===== src/rtl/reset_sequencer.sv =====
// Board reset sequencer: synchronises and debounces CPU_RESET_n, waits for IOPLL lock, then
// stretches reset before releasing the core. `define RESET_SEQ_EVENT_COUNT_EN builds the event counter.
module reset_sequencer #(
    parameter int SYNC_STAGES     = 2,
    parameter int DEBOUNCE_CYCLES = 1000000,
    parameter int STRETCH_CYCLES  = 1024
) (
    input  logic       clk_clk,
    input  logic       reset_reset,
    input  logic       cpu_reset_n_async,
    input  logic       pll_locked_async,
    output logic       sys_reset,
    output logic       sys_reset_n,
    output logic [1:0] seq_state,
    output logic [7:0] reset_count
);

    localparam int DB_W = $clog2(DEBOUNCE_CYCLES + 1);
    localparam int ST_W = (STRETCH_CYCLES > 1) ? $clog2(STRETCH_CYCLES) : 1;
    localparam logic [DB_W-1:0] DB_LAST = DB_W'(DEBOUNCE_CYCLES - 1);
    localparam logic [ST_W-1:0] ST_LAST = ST_W'(STRETCH_CYCLES - 1);

    typedef enum logic [1:0] {
        HOLD      = 2'd0,
        WAIT_LOCK = 2'd1,
        STRETCH   = 2'd2,
        RUN       = 2'd3
    } state_t;

    logic [SYNC_STAGES-1:0] btn_sync_q;
    logic [SYNC_STAGES-1:0] lock_sync_q;
    logic                   btn_sync;
    logic                   lock_sync;

    logic                   btn_stable_q, btn_stable_d;
    logic [DB_W-1:0]        db_cnt_q, db_cnt_d;
    state_t                 state_q, state_d;
    logic [ST_W-1:0]        st_cnt_q, st_cnt_d;
    logic                   sys_reset_q, sys_reset_d;

    assign btn_sync  = btn_sync_q[SYNC_STAGES-1];
    assign lock_sync = lock_sync_q[SYNC_STAGES-1];

    // NOTE: every sequential register is updated with <= so all flops sample the pre-edge values.
    always_ff @(posedge clk_clk) begin
        if (reset_reset) begin
            btn_sync_q  <= '0;
            lock_sync_q <= '0;
        end else begin
            btn_sync_q  <= {btn_sync_q[SYNC_STAGES-2:0], cpu_reset_n_async};
            lock_sync_q <= {lock_sync_q[SYNC_STAGES-2:0], pll_locked_async};
        end
    end

    // Accept a button change only after it has persisted for DEBOUNCE_CYCLES consecutive cycles.
    // NOTE: each always_comb assigns defaults first so no path leaves an output unassigned (no latch).
    always_comb begin
        btn_stable_d = btn_stable_q;
        db_cnt_d     = '0;
        if (btn_sync != btn_stable_q) begin
            if (db_cnt_q == DB_LAST) begin
                btn_stable_d = ~btn_stable_q;
            end else begin
                db_cnt_d = db_cnt_q + 1'b1;
            end
        end
    end

    always_ff @(posedge clk_clk) begin
        if (reset_reset) begin
            btn_stable_q <= 1'b0;
            db_cnt_q     <= '0;
            state_q      <= HOLD;
            st_cnt_q     <= '0;
            sys_reset_q  <= 1'b1;
        end else begin
            btn_stable_q <= btn_stable_d;
            db_cnt_q     <= db_cnt_d;
            state_q      <= state_d;
            st_cnt_q     <= st_cnt_d;
            sys_reset_q  <= sys_reset_d;
        end
    end

    always_comb begin
        state_d = state_q;
        case (state_q)
            HOLD:      if (btn_stable_q) state_d = WAIT_LOCK;
            WAIT_LOCK: if (lock_sync) state_d = STRETCH;
            STRETCH: begin
                if (!lock_sync)             state_d = WAIT_LOCK;
                else if (st_cnt_q == ST_LAST) state_d = RUN;
            end
            RUN:       if (!lock_sync) state_d = WAIT_LOCK;
            default:   state_d = HOLD;
        endcase
        // A released-then-pressed button outranks everything, including lock loss.
        if (!btn_stable_q) state_d = HOLD;
    end

    always_comb begin
        st_cnt_d    = st_cnt_q;
        if (state_q == WAIT_LOCK) begin
            st_cnt_d = '0;
        end else if (state_q == STRETCH && state_d == STRETCH) begin
            st_cnt_d = st_cnt_q + 1'b1;
        end
        sys_reset_d = (state_d != RUN);
    end

    assign sys_reset   = sys_reset_q;
    assign sys_reset_n = ~sys_reset_q;
    assign seq_state   = state_q;

`ifdef RESET_SEQ_EVENT_COUNT_EN
    logic [7:0] evt_cnt_q, evt_cnt_d;

    // Counts RUN -> HOLD exits caused by the debounced button, saturating at 255.
    always_comb begin
        evt_cnt_d = evt_cnt_q;
        if (state_q == RUN && !btn_stable_q && evt_cnt_q != 8'hFF) begin
            evt_cnt_d = evt_cnt_q + 8'd1;
        end
    end

    always_ff @(posedge clk_clk) begin
        if (reset_reset) begin
            evt_cnt_q <= '0;
        end else begin
            evt_cnt_q <= evt_cnt_d;
        end
    end

    assign reset_count = evt_cnt_q;
`else
    assign reset_count = 8'd0;
`endif

endmodule


===== config.mk =====
export PLATFORM = asap7
export DESIGN_NAME = reset_sequencer
export DESIGN_NICKNAME = d
export VERILOG_FILES = /design/src/rtl/reset_sequencer.sv
export SDC_FILE = /design/constraint.sdc
export NUM_CORES = 1
export LEC_CHECK = 0
export ABC_CLOCK_PERIOD_IN_PS = 540
export BUFFER_PORTS_ARGS = -buffer_cell BUFx3_ASAP7_75t_R
export CORE_MARGIN = 2
export CORE_UTILIZATION = 25
export CORNER = TC
export CTS_BUF_LIST = BUFx16f_ASAP7_75t_R
export DETAILED_ROUTE_END_ITERATION = 12
export SLEW_MARGIN = 25
export SYNTH_ARGS = -nofsm -noshare
export SYNTH_HDL_FRONTEND = slang
export SYNTH_SLANG_ARGS = --single-unit

===== constraint.sdc =====
# times in ps, capacitances in fF
create_clock -name clk_clk -period 540 [get_ports clk_clk]
set_input_delay 81 -clock clk_clk [delete_from_list [all_inputs] [get_ports clk_clk]]
set_output_delay 81 -clock clk_clk [all_outputs]
set_load 5 [all_outputs]

Word-level counts from Yosys, hierarchy flattened. Index checks and enable logic that the tools add are counted.

Add/subtract/negate cells: 2. Equality and inequality tests: 8. Muxes and demuxes: 6. Bitwise operators: 3. Reduce and logical (&&, ||, !) cells: 5.

Operators by type and width (number): $add 20x1->20 const B (1); $eq 20x20->1 const B (1); $add 10x1->10 const B (1); $eq 10x10->1 const B (1); $mux 2 (5); $pmux 2 s4 (1); $eq 2x2->1 const B (3); $not 1->1 (3); $reduce_or 3->1 (1); $eq 2x1->1 const B (1); $logic_not 2->1 (1); $ne 2x2->1 const B (1); $reduce_and 2->1 (1); $reduce_or 2->1 (1); $logic_and 1x1->1 (1); $ne 1x1->1 (1).

Bits in registers: 38. Input bits: 4. Output and inout bits: 12. Logic and storage cells: 31.

Logic depth before layout (Yosys ltp). Gate-level depths: netlist of the first run.

Depth after elaboration: 7. Mapped depth: 6. Depth with buffers taken out: 4.

Least setup slack after synthesis of the first run. OpenSTA, ideal clock, no wires.

Path kind: register -> register. From: reg db_cnt_q[0]. To: reg db_cnt_q[16]. Data arrival time: 258.0 ps. Setup slack: 267.5 ps. Cell stages (with the launch flop): 7. Buffers on the path: 2. Clock period less this slack: 272.5 ps. Path through: DFFHQNx1 -> OR5x1 -> BUFx6f -> OR5x1 -> BUFx6f -> XOR2x2 -> AND2x4.

Longest elaborated chain between the ends: 2. Elaborated cells between the ends (all ways): 3. Classes of those cells: add/sub (1); eq/ne (1); reduce/logical (1).

RTL lines: start: declaration (RTL line 36) `logic [DB_W-1:0] db_cnt_q, db_cnt_d;`; start signal: assignment (RTL line 78) `db_cnt_q <= db_cnt_d;`; parallel branches: the longest is 2 deep, another holds $add 20x1->20.

Several ways; the timed one is not identified. A chain may end at the register's enable or synchronous reset.

Worst setup path in the final report of the first run. Ends and elaborated chain as after synthesis.

==> summary by stage, run 1 <==
Worst setup path
Along the worst path, the maximum fanout reaches 11. The worst setup path is of the flop to flop kind. The data required time of the critical path is 568 ps. The startpoint kind of the worst setup timing path is a flop.

The worst setup path is captured at a flop. At the worst endpoint, the arrival time is between 300 and 400 ps.

Timing
The number of pins exceeding their max-slew limit in the final report was 0. The worst clock skew on the final layout is about 2.3 ps. After layout, the minimum clock period comes to around 300 ps. The count of final setup violators is 0. The worst slew margin relative to its limit is 70.8%. The final-layout setup total negative slack is 0 ps. The final-report hold violation count came to 0. Across all setup checks in the final design, the least slack found is between 200 and 250 ps.

The fmax is between 3000 and 4000 MHz. At the pin with the least slew margin, the transition time is slightly above 90 ps. The final worst-path cycle share is 55.3%. Setup repair after global routing left no endpoint under its margin.

Global route
Entering global routing, the biggest net connects 20 pins. The total congestion overflow after global routing is 0. The global router's overall resource usage is under 10%. The first global-routing pass estimated around 630 microns of wire. The number of global-route vias before repair came to ~1400.

Power
IR analysis of the VDD net gives a maximum drop of approximately 2.5 mV. The leakage power of the design is 25.7 nW. The total power is between 150 and 200 uW.

The power per cell area is 6620 mW/mm^2.

Detailed routing
The routed layout has about 1600 vias. The detail-routed via count per cell is ~6. The number of design-rule violations left by the first detailed-router iteration is 45. After detailed routing, the M4 layer carries 28 microns of wire. Dividing the detail-routed wire length by the instance count gives roughly 1.5 microns. The uppermost metal layer occupied by signal nets is M5. Once detail routing completed, the nets flagged for antenna violations numbered 0. The routed length on M3 is 178 microns. After detailed routing, the total wire length is 383 microns.

The number of design rule violations left after detail routing is 0. The number of search-and-repair iterations in the first detailed-routing pass is 2. In the final routing, the length of wire on M2 measures between 150 and 200 microns.

Finish
The fill cell instance count of the final layout is about 440. Measured on the finished design, the core utilization comes to a little under a third. In the final design database the tool counted 191 nets. The repair_antennas step left the layout with diodes totalling 0. The post-route netlist has ~27% of its cells at a drive strength greater than 1. The leading cell type in the layout, fill and taps excluded is DFFHQNx1. The post-synthesis to final-layout area growth is 14.4%. The library cells used most frequently in the layout, excluding fill and tap cells, are DFFHQNx1 (38), OAI21x1 (14), NAND2x1 (13), AND3x1 (13), OR3x1 (13).

Floorplan
The placeable core area is approximately 100 sq um. The floorplan step set the die height to 14.1 microns. The boundary pin count is 16. The standard-cell row count is 36. The total die area is 199 sq um. From left edge to right edge, the die measures around 14 microns. The effective utilization at floorplan is a little over a quarter.

Clock network
In this run, CTS created clock tree buffers numbering 5. The longest clock path from root to sink contains 2 buffers. In this run the post-CTS setup repair buffer count came out at 0. The clock tree from TritonCTS is done.

Clock-pin slew was measured on the worst setup and hold paths at 11 ps. CTS built an H-tree with a depth of 2. Post-CTS repair changed the size of 0 cells. The clock drives 38 sinks.

Clock tree synthesis selected as its root buffer the cell BUFx16f. The clock insertion delay at the later pin of the skew report is roughly 40 ps. The total of hold buffers inserted after clock tree synthesis is 0.

Synth
The proportion of register bits with asynchronous set or reset after synthesis is 0%. Of the synthesized area, sequential elements account for a little over two fifths. The synthesized netlist cell count is 180. In this run the cell area of the synthesized design comes to about 25 sq um. Dividing the synthesized area by the synthesized cell count gives between 0.1 and 0.15 sq um. After synthesis, the netlist uses 29 different library cells.

The predominant post-synthesis flop cell is DFFHQNx1. The synthesized design devotes to its leading area cell type 43.5% of total area. The flop and latch count out of synthesis is 38. In the post-synthesis netlist, the biggest area contributors are DFFHQNx1 (44%), OAI21x1 (6.4%), OA211x2 (5.0%), OR5x1 (5.0%), AND3x1 (4.5%). The top cell type by total area after synthesis is DFFHQNx1. The total number of yosys warnings is 1.

Worst hold path
The tightest min-delay check is of the flop to flop type.

Place
The number of port buffers is 7. The HPWL reported at the end of detailed placement is ~270 microns. The final estimated routing congestion in global placement is 0.491. Timing analysis after detailed placement gives a worst setup slack of between 200 and 250 ps.

Status
The run finished with clean final reports.

Flow run
Max-cap violations in this run came to 0.
flip-flops by register name, indices dropped and copies added, names as in the netlist:
register and count:
seq_state 2, lock_sync_q 2, btn_stable_q 1, db_cnt_q 20, sys_reset 1, st_cnt_q 10, btn_sync_q 2
routing by layer:
metal,track usage [%],vias up
M1,-,654
M2,5.23,845
M3,4.51,51
M4,1.82,14
M5,0.676,0
M6,0,0
M7,0,-
logic make-up (layout without fill, tap and decap cells):
logic type	after synthesis	count (layout)	share of synthesized area (%)
AND/OR/NAND/NOR	82	82	32.1
buffers and inverters	22	23	6.07
other	1	8	0.172
XOR/XNOR	4	4	2.52
flip-flops	38	38	43.5
AO/OA/AOI/OAI	33	33	15.6
critical path: stages (launching register included):
cell,delay [ps]
DFFHQNx1,65
OR5x1,75
OR5x1,81
XOR2x2,47
AND2x4,18
power breakdown:
group | total, mW | switching [mW] | internal (mW)
logic | 0.00446 | 0.00321 | 0.00124
clock network | 0.103 | 0.0370 | 0.0665
registers | 0.0850 | 0.000318 | 0.0847
Yosys cell counts, drive strengths merged, types with 4 or more instances:
library cell,count
AND2,7
AND3,15
BUF,14
DFFHQN,38
INV,8
NAND2,13
OA211,11
OAI21,14
OR2,6
OR3,14
OR4,10
OR5,11
XOR2,4
layout make-up:
| cell class | instances | area, sq um | share of cell area, % |
|---|---|---|---|
| clock buffer | 5 | 1.60 | 5.51 |
| clock inverter | 3 | 0.248 | 0.851 |
| tie | 8 | 0.350 | 1.20 |
| timing repair buffer | 7 | 0.612 | 2.10 |
| tap | 72 | 2.10 | 7.21 |
| inverter | 8 | 0.350 | 1.20 |
| multi-input combinational | 119 | 12.8 | 43.9 |
| sequential | 38 | 11.1 | 38.0 |
path summary, 6_finish.rpt:
kind / end / slack [ps] / cells after the start / from
setup / recovery: db_cnt_q[16]$_SDFF_PP0_ / 241 / 4 / db_cnt_q[0]$_SDFF_PP0_
hold / removal: lock_sync_q[1]$_SDFF_PP0_ / 48 / 1 / lock_sync_q[0]$_SDFF_PP0_
setup reg to reg: db_cnt_q[16]$_SDFF_PP0_ / 241 / 4 / db_cnt_q[0]$_SDFF_PP0_
hold reg to reg: lock_sync_q[1]$_SDFF_PP0_ / 48 / 1 / lock_sync_q[0]$_SDFF_PP0_
stage by stage:
step	cell area (sq um)	hold slack, ps	std cells
after detailed placement	27.3	48.6	252
after floorplan	25.8	47.7	187
after global placement	27.3	48.3	252
final	29.1	48.4	260
after global routing	29.1	51.3	260
after CTS	29.1	49.0	260
Note: power is estimated with default switching activity, not from simulation.
==> run 2, diff against run 1 <==
- ABC_CLOCK_PERIOD_IN_PS: 540 -> 300
- clock period: 540 -> 300 ps (I/O delays scaled with it)
==> run 2 against run 1 <==
  * Final cell count up 5.4%
  * Maximum frequency rose by 5.0%
  * Routed wire length increased by 6.3%
  * Largest power group unchanged
  * Design area is 3.9% higher
  * Power rose by 77%
  * Register-to-register slack worse by 230 ps
  * Highest routed layer unchanged
==> summary by stage, run 2 (same netlist as run 1, synthesis figures left out) <==
Status
Status: finished, final reports clean (unchanged).

Clock network
The CTS buffer count was 5 (unchanged). The total of hold buffers inserted after clock tree synthesis is 0 (unchanged). The clock insertion delay at the later pin of the skew report is 40 ps (about the same). The number of clock sinks came to 38 (unchanged). The number of instances resized during post-cts repair is 0 (unchanged). The clock slew at the register clock pins of the worst setup and hold paths came to 10 ps (was 11 ps). The number of buffers on the longest clock path is 2 (unchanged).

The buffer cell driving the clock tree root is BUFx16f (unchanged). The clock tree from TritonCTS is done (unchanged). The post-CTS setup buffer count is 0 (unchanged). The depth of the CTS H-tree was 2 (unchanged).

Global route
The global router's overall resource usage came to 2.54% (was 2.49%). The global routing M2 resource utilization was 5.40% (was 5.23%). The number of global-route vias before repair is 1574 (was 1436). The M3 track utilization from global routing is 4.82% (was 4.51%). The most used routing layer is M2 (unchanged). The M4 demand-to-capacity share in global routing is 1.34% (was 1.82%).

The total congestion overflow after global routing was 0 (unchanged). The maximum number of pins on one net before global-route repair is 20 (unchanged). The global-route wire length before repair is 666 microns (was 634 microns).

Floorplan
The boundary pin count is 16 (unchanged). The placeable core area is 97.1 sq um (unchanged). The standard-cell row count is 36 (unchanged). The total die area is 199 sq um (unchanged). The die height came to 14.1 microns (unchanged). The die width is 14.1 microns (unchanged).

The effective utilization at floorplan is 26.2% (unchanged).

Detailed routing
The number of design rule violations left after detail routing came to 0 (unchanged). The overall routed net length is 407 microns (was 383 microns). The M4 wire length is 25 microns (was 28 microns). The antenna violation net count after detailed routing is 0 (unchanged). The number of search-and-repair iterations in the first detailed-routing pass is 2 (unchanged). The average detailed-routed wire length per instance is 1.49 microns (was 1.47 microns). The detail-routed via count per cell is 5.96 (was 6.02). The routed length on M3 was 188 microns (was 178 microns). The M2 routed wirelength after detailed routing is 177 microns (was 164 microns). The number of design-rule violations left by the first detailed-router iteration was 48 (was 45). The via total after detailed routing is 1632 (was 1564).

Flow run
The max-cap violation count is 0 (unchanged).

Timing
The count of final setup violators was 0 (unchanged). The final-layout setup total negative slack is 0 ps (unchanged). The setup slack of the critical path after layout was 15.6 ps (was 241 ps). The time the worst path needs with I/O delays and setup came to 284 ps (was 299 ps).

The worst hold margin is 20.2 ps (was 48.4 ps). The number of pins exceeding their max-slew limit in the final report is 0 (unchanged). The slew of the pin with the lowest slew margin was 94.5 ps (was 93.4 ps). The worst clock skew on the final layout is 2.48 ps (was 2.28 ps).

RSZ-0062 raised after global routing: false (unchanged). The worst slew margin relative to its limit is 70.5% (was 70.8%). The final worst-path cycle share is 94.8% (was 55.3%). The final-report hold violation count is 0 (unchanged). The fmax came to 3520 MHz (was 3350 MHz).

Finish
Registers with the highest flip-flop counts: db_cnt_q: 20 flops, st_cnt_q: 10 flops (unchanged). The net count of the finished layout was 205 (was 191). The leading cell type in the layout, fill and taps excluded is DFFHQNx1 (unchanged).

The post-synthesis to final-layout area growth was 18.9% (was 14.4%). The share of post-route cells with drive strength above 1 is 31.2% (was 27.1%). Highest-count cells in the layout ignoring fill and taps: DFFHQNx1 (38), BUFx3 (21), OAI21x1 (14) (was DFFHQNx1 (38), OAI21x1 (14), NAND2x1 (13), AND3x1 (13), OR3x1 (13)). The flip-flop count of the largest register after layout came to 20 (unchanged).

The most flop-heavy register is db_cnt_q (unchanged). The fill cell instance count of the final layout came to 449 (was 442). The antenna diode instance count is 0 (unchanged).

Place
The final estimated routing congestion in global placement is 0.507 (was 0.491). The setup slack after placement is 15.7 ps (was 239 ps). The HPWL reported at the end of detailed placement came to 297 microns (was 273 microns). The number of port buffers came to 7 (unchanged).

Worst setup path
The critical setup path kind is flop to flop (unchanged). The maximum fanout along the worst path came to 8 (was 11). The data required time of the critical path came to 327 ps (was 568 ps). The type of destination of the critical path is a flop (unchanged).

The startpoint kind of the worst setup timing path is a flop (unchanged). The data arrival time of the critical path was 312 ps (was 327 ps).

Power
The leakage power of the design is 28.4 nW (was 25.7 nW). The power per cell area was 11300 mW/mm^2 (was 6620 mW/mm^2). The highest ir drop seen on vdd was 5.05 mV (was 2.53 mV).

Worst hold path
The classification of the worst-slack hold path is input pin to flop (was flop to flop).
run 2: final timing paths:
path	from	end	slack, ps	depth (start not counted)
worst max-delay path	db_cnt_q[3]$_SDFF_PP0_	db_cnt_q[16]$_SDFF_PP0_	16	4
worst min-delay path	reset_reset	btn_sync_q[1]$_SDFF_PP0_	20	2
worst max register to register	db_cnt_q[3]$_SDFF_PP0_	db_cnt_q[16]$_SDFF_PP0_	16	4
worst min register to register	lock_sync_q[0]$_SDFF_PP0_	lock_sync_q[1]$_SDFF_PP0_	48	1
run 2: cell type report:
class	instances	area, sq um	area share [%]
inverter	8	0.350	1.16
tie	8	0.350	1.16
tap	72	2.10	6.94
multi-input combinational	119	12.8	42.2
timing repair buffer	21	1.84	6.07
clock inverter	3	0.160	0.530
clock buffer	5	1.60	5.30
sequential	38	11.1	36.6
run 2: stage by stage:
stage / utilization [%] / instances / total power, mW / area [sq um]
after floorplan: - / 187 / 0.165 / 25.8
after global placement: 29.4 / 266 / 0.165 / 28.5
after detailed placement: 29.4 / 266 / 0.165 / 28.5
after CTS: 31.2 / 274 / 0.343 / 30.3
after global routing: 31.2 / 274 / 0.348 / 30.3
final: 31.2 / 274 / 0.341 / 30.3
run 2: report_power, final:
group          total [mW]  switching [mW]  internal (mW)
Clock               0.180          0.0621          0.117
Combinational     0.00831         0.00593        0.00237
Sequential          0.153        0.000477          0.153
run 2: per-layer routing:
| metal | vias to the layer above | part of all wire, % |
|---|---|---|
| M2 | 880 | 43 |
| M3 | 53 | 46 |
| M4 | 17 | 6.1 |
| M1 | 682 | - |
| M7 | - | 0 |
| M5 | 0 | 3.7 |
| M6 | 0 | 0 |
run 2: worst max-delay path, stage by stage, from the launching register on:
cell and delay, ps:
DFFHQNx1 56, OR5x1 70, OR5x1 79, XOR2x2 47
AND2x4 18
==> run 3, diff against run 2 <==
- CTS_BUF_LIST: BUFx16f_ASAP7_75t_R -> not set
- CTS_CLUSTER_DIAMETER: not set -> 8
- GPL_ROUTABILITY_DRIVEN: not set -> 0
==> run 3 against run 2 <==
  * Critical path depth unchanged
  * Clock power down 59%
  * Non-clock buffer count grew 3
  * Critical path type unchanged
  * Sequential power about the same
  * Final cell count rose by 1.1%
  * Register-to-register slack worse by 6 ps
==> summary by stage, run 3 (same netlist as run 1, synthesis figures left out) <==
Status
Status: finished, final reports clean (unchanged).

Finish
The antenna diode instance count was 0 (unchanged). The share of post-route cells with drive strength above 1 is 33.2% (was 31.2%). Highest-count cells in the layout ignoring fill and taps: DFFHQNx1 (38), BUFx3 (21), OAI21x1 (14) (unchanged).

The utilization after layout came to 30.2% (was 31.2%). The flip-flop count of the largest register after layout is 20 (unchanged). Registers with the highest flip-flop counts: db_cnt_q: 20 flops, st_cnt_q: 10 flops (unchanged).

The leading cell type in the layout, fill and taps excluded was DFFHQNx1 (unchanged). The final instance count without filler cells is 277 (was 274). The net count of the finished layout came to 208 (was 205). The most flop-heavy register is db_cnt_q (unchanged). The post-route standard cell area excluding fillers is 29.3 sq um (was 30.3 sq um). The post-synthesis to final-layout area growth is 15.1% (was 18.9%).

Detailed routing
The M2 routed wirelength after detailed routing is 176 microns (was 177 microns). The overall routed net length was 402 microns (was 407 microns). The antenna violation net count after detailed routing is 0 (unchanged).

The number of design-rule violations left by the first detailed-router iteration is 43 (was 48). The M4 wire length came to 24 microns (was 25 microns). The number of search-and-repair iterations in the first detailed-routing pass is 2 (unchanged).

The routed length on M3 is 187 microns (was 188 microns). The detail-routed via count per cell is 5.88 (was 5.96). The average detailed-routed wire length per instance was 1.45 microns (was 1.49 microns).

The number of design rule violations left after detail routing is 0 (unchanged). The via total after detailed routing is 1628 (was 1632).

Floorplan
The placeable core area is 97.1 sq um (unchanged). The boundary pin count is 16 (unchanged). The die width is 14.1 microns (unchanged).

The die height came to 14.1 microns (unchanged). The total die area was 199 sq um (unchanged). The effective utilization at floorplan is 26.2% (unchanged). The standard-cell row count is 36 (unchanged).

Power
The power per cell area is 7960 mW/mm^2 (was 11300 mW/mm^2). The leakage power of the design is 26.5 nW (was 28.4 nW). The highest ir drop seen on vdd is 2.86 mV (was 5.05 mV). The total power is 233 uW (was 341 uW).

Global route
The global router's overall resource usage was 2.50% (was 2.54%). The global-route wire length before repair is 658 microns (was 666 microns). The number of global-route vias before repair is 1574 (unchanged).

The total congestion overflow after global routing is 0 (unchanged). The maximum number of pins on one net before global-route repair is 20 (unchanged).

Clock network
The clock insertion delay at the later pin of the skew report is 55 ps (was 40 ps). The CTS buffer count is 5 (unchanged). The number of clock sinks is 38 (unchanged). The buffer cell driving the clock tree root is BUFx2 (was BUFx16f). The clock slew at the register clock pins of the worst setup and hold paths is 36 ps (was 10 ps).

The post-CTS setup buffer count was 0 (unchanged). The number of instances resized during post-cts repair came to 0 (unchanged). The clock tree from TritonCTS was done (unchanged). The depth of the CTS H-tree is 2 (unchanged). The number of buffers on the longest clock path is 2 (unchanged). The total of hold buffers inserted after clock tree synthesis is 1 (was 0).

Worst hold path
The hold-critical path endpoint is btn_sync_q[1]$_SDFF_PP0_ (unchanged). The number of instances on the worst hold path is 3 (was 2). The classification of the worst-slack hold path was input pin to flop (unchanged). The start point of the worst min-delay path is reset_reset (unchanged).

Worst setup path
The maximum fanout along the worst path is 8 (unchanged). The startpoint of the most critical register-to-register path is db_cnt_q[3]$_SDFF_PP0_ (unchanged). The startpoint kind of the worst setup timing path is a flop (unchanged). The type of destination of the critical path is a flop (unchanged).

The cell occurring most often along the worst timing path is OR5x1 (unchanged). The capture point of the worst reg-to-reg path was db_cnt_q[16]$_SDFF_PP0_ (unchanged). The delay contributed by the slowest stage of the critical path came to 78 ps (was 79 ps).

The data required time of the critical path came to 343 ps (was 327 ps). The internal reg-to-reg setup slack is 10 ps (was 16 ps). The logic depth of the worst register-to-register path is 4 (unchanged). Cells along the critical path: OR5x1 -> OR5x1 -> XOR2x2 -> AND2x4 (unchanged). The critical setup path kind is flop to flop (unchanged). The slowest library cell on the worst path is OR5x1 (unchanged). The data arrival time of the critical path is 333 ps (was 312 ps).

Timing
The final worst-path cycle share is 96.6% (was 94.8%). The setup slack of the critical path after layout was 10.1 ps (was 15.6 ps). The time the worst path needs with I/O delays and setup is 290 ps (was 284 ps). The final-report hold violation count is 0 (unchanged). The fmax is 3450 MHz (was 3520 MHz). The slew of the pin with the lowest slew margin was 91.6 ps (was 94.5 ps).

The worst clock skew on the final layout is 6.26 ps (was 2.48 ps). The final-layout setup total negative slack is 0 ps (unchanged). The number of pins exceeding their max-slew limit in the final report is 0 (unchanged). The worst hold margin is 15.6 ps (was 20.2 ps). RSZ-0062 raised after global routing: false (unchanged). The count of final setup violators is 0 (unchanged). The worst slew margin relative to its limit is 71.4% (was 70.5%).

Place
The number of port buffers is 7 (unchanged). The instance count after placement with tap cells included is 266 (unchanged). The cell area after placement is 28.5 sq um (unchanged). The setup slack after placement is 15.7 ps (unchanged). The HPWL reported at the end of detailed placement is 297 microns (unchanged).

Flow run
The max-cap violation count is 0 (unchanged).
-- run 3: cell types whose count changed in the layout (fill, tap and decap cells not counted), sizes merged --
cell  previous run  this run
INV             11         9
BUF             26        31
-- run 3: per-layer routing --
layer | up-vias | global-route usage, % | share of wire, %
M7 | - | 0 | 0
M6 | 0 | 0 | 0
M5 | 0 | 0.840 | 3.5
M4 | 15 | 1.34 | 6.0
M3 | 52 | 4.71 | 47
M2 | 873 | 5.35 | 44
M1 | 688 | - | -
-- run 3: worst max-delay path by stage --
stage	startpoint	slack, ps	cells after the start	endpoint
3_5_place_dp	db_cnt_q[3]$_SDFF_PP0_	16	4	db_cnt_q[16]$_SDFF_PP0_
2_1_floorplan	db_cnt_q[0]$_SDFF_PP0_	27	6	db_cnt_q[16]$_SDFF_PP0_
5_1_grt	db_cnt_q[3]$_SDFF_PP0_	2	4	db_cnt_q[16]$_SDFF_PP0_
3_3_place_gp	db_cnt_q[3]$_SDFF_PP0_	20	4	db_cnt_q[16]$_SDFF_PP0_
6_report	db_cnt_q[3]$_SDFF_PP0_	10	4	db_cnt_q[16]$_SDFF_PP0_
4_1_cts	db_cnt_q[3]$_SDFF_PP0_	11	4	db_cnt_q[16]$_SDFF_PP0_
-- run 3: layout make-up --
type	count	area, sq um
clock buffers	7	0.510
clock inverters	1	0.0729
fillers	456	67.8
inverters	8	0.350
multi-input cells	119	12.8
flip-flops and latches	38	11.1
well taps	72	2.10
tie cells	8	0.350
repair buffers	24	2.06
-- run 3: power breakdown --
part	internal (mW)	switching [mW]	leakage, nW
clock network	0.0248	0.0498	0.554
registers	0.149	0.000478	8.33
logic	0.00286	0.00609	17.6
-- run 3: critical path, delay by kind of cell, from the launching register on --
family | cells | cell delay, ps
simple gates | 3 | 167
xor+xnor | 1 | 47
flops | 1 | 64
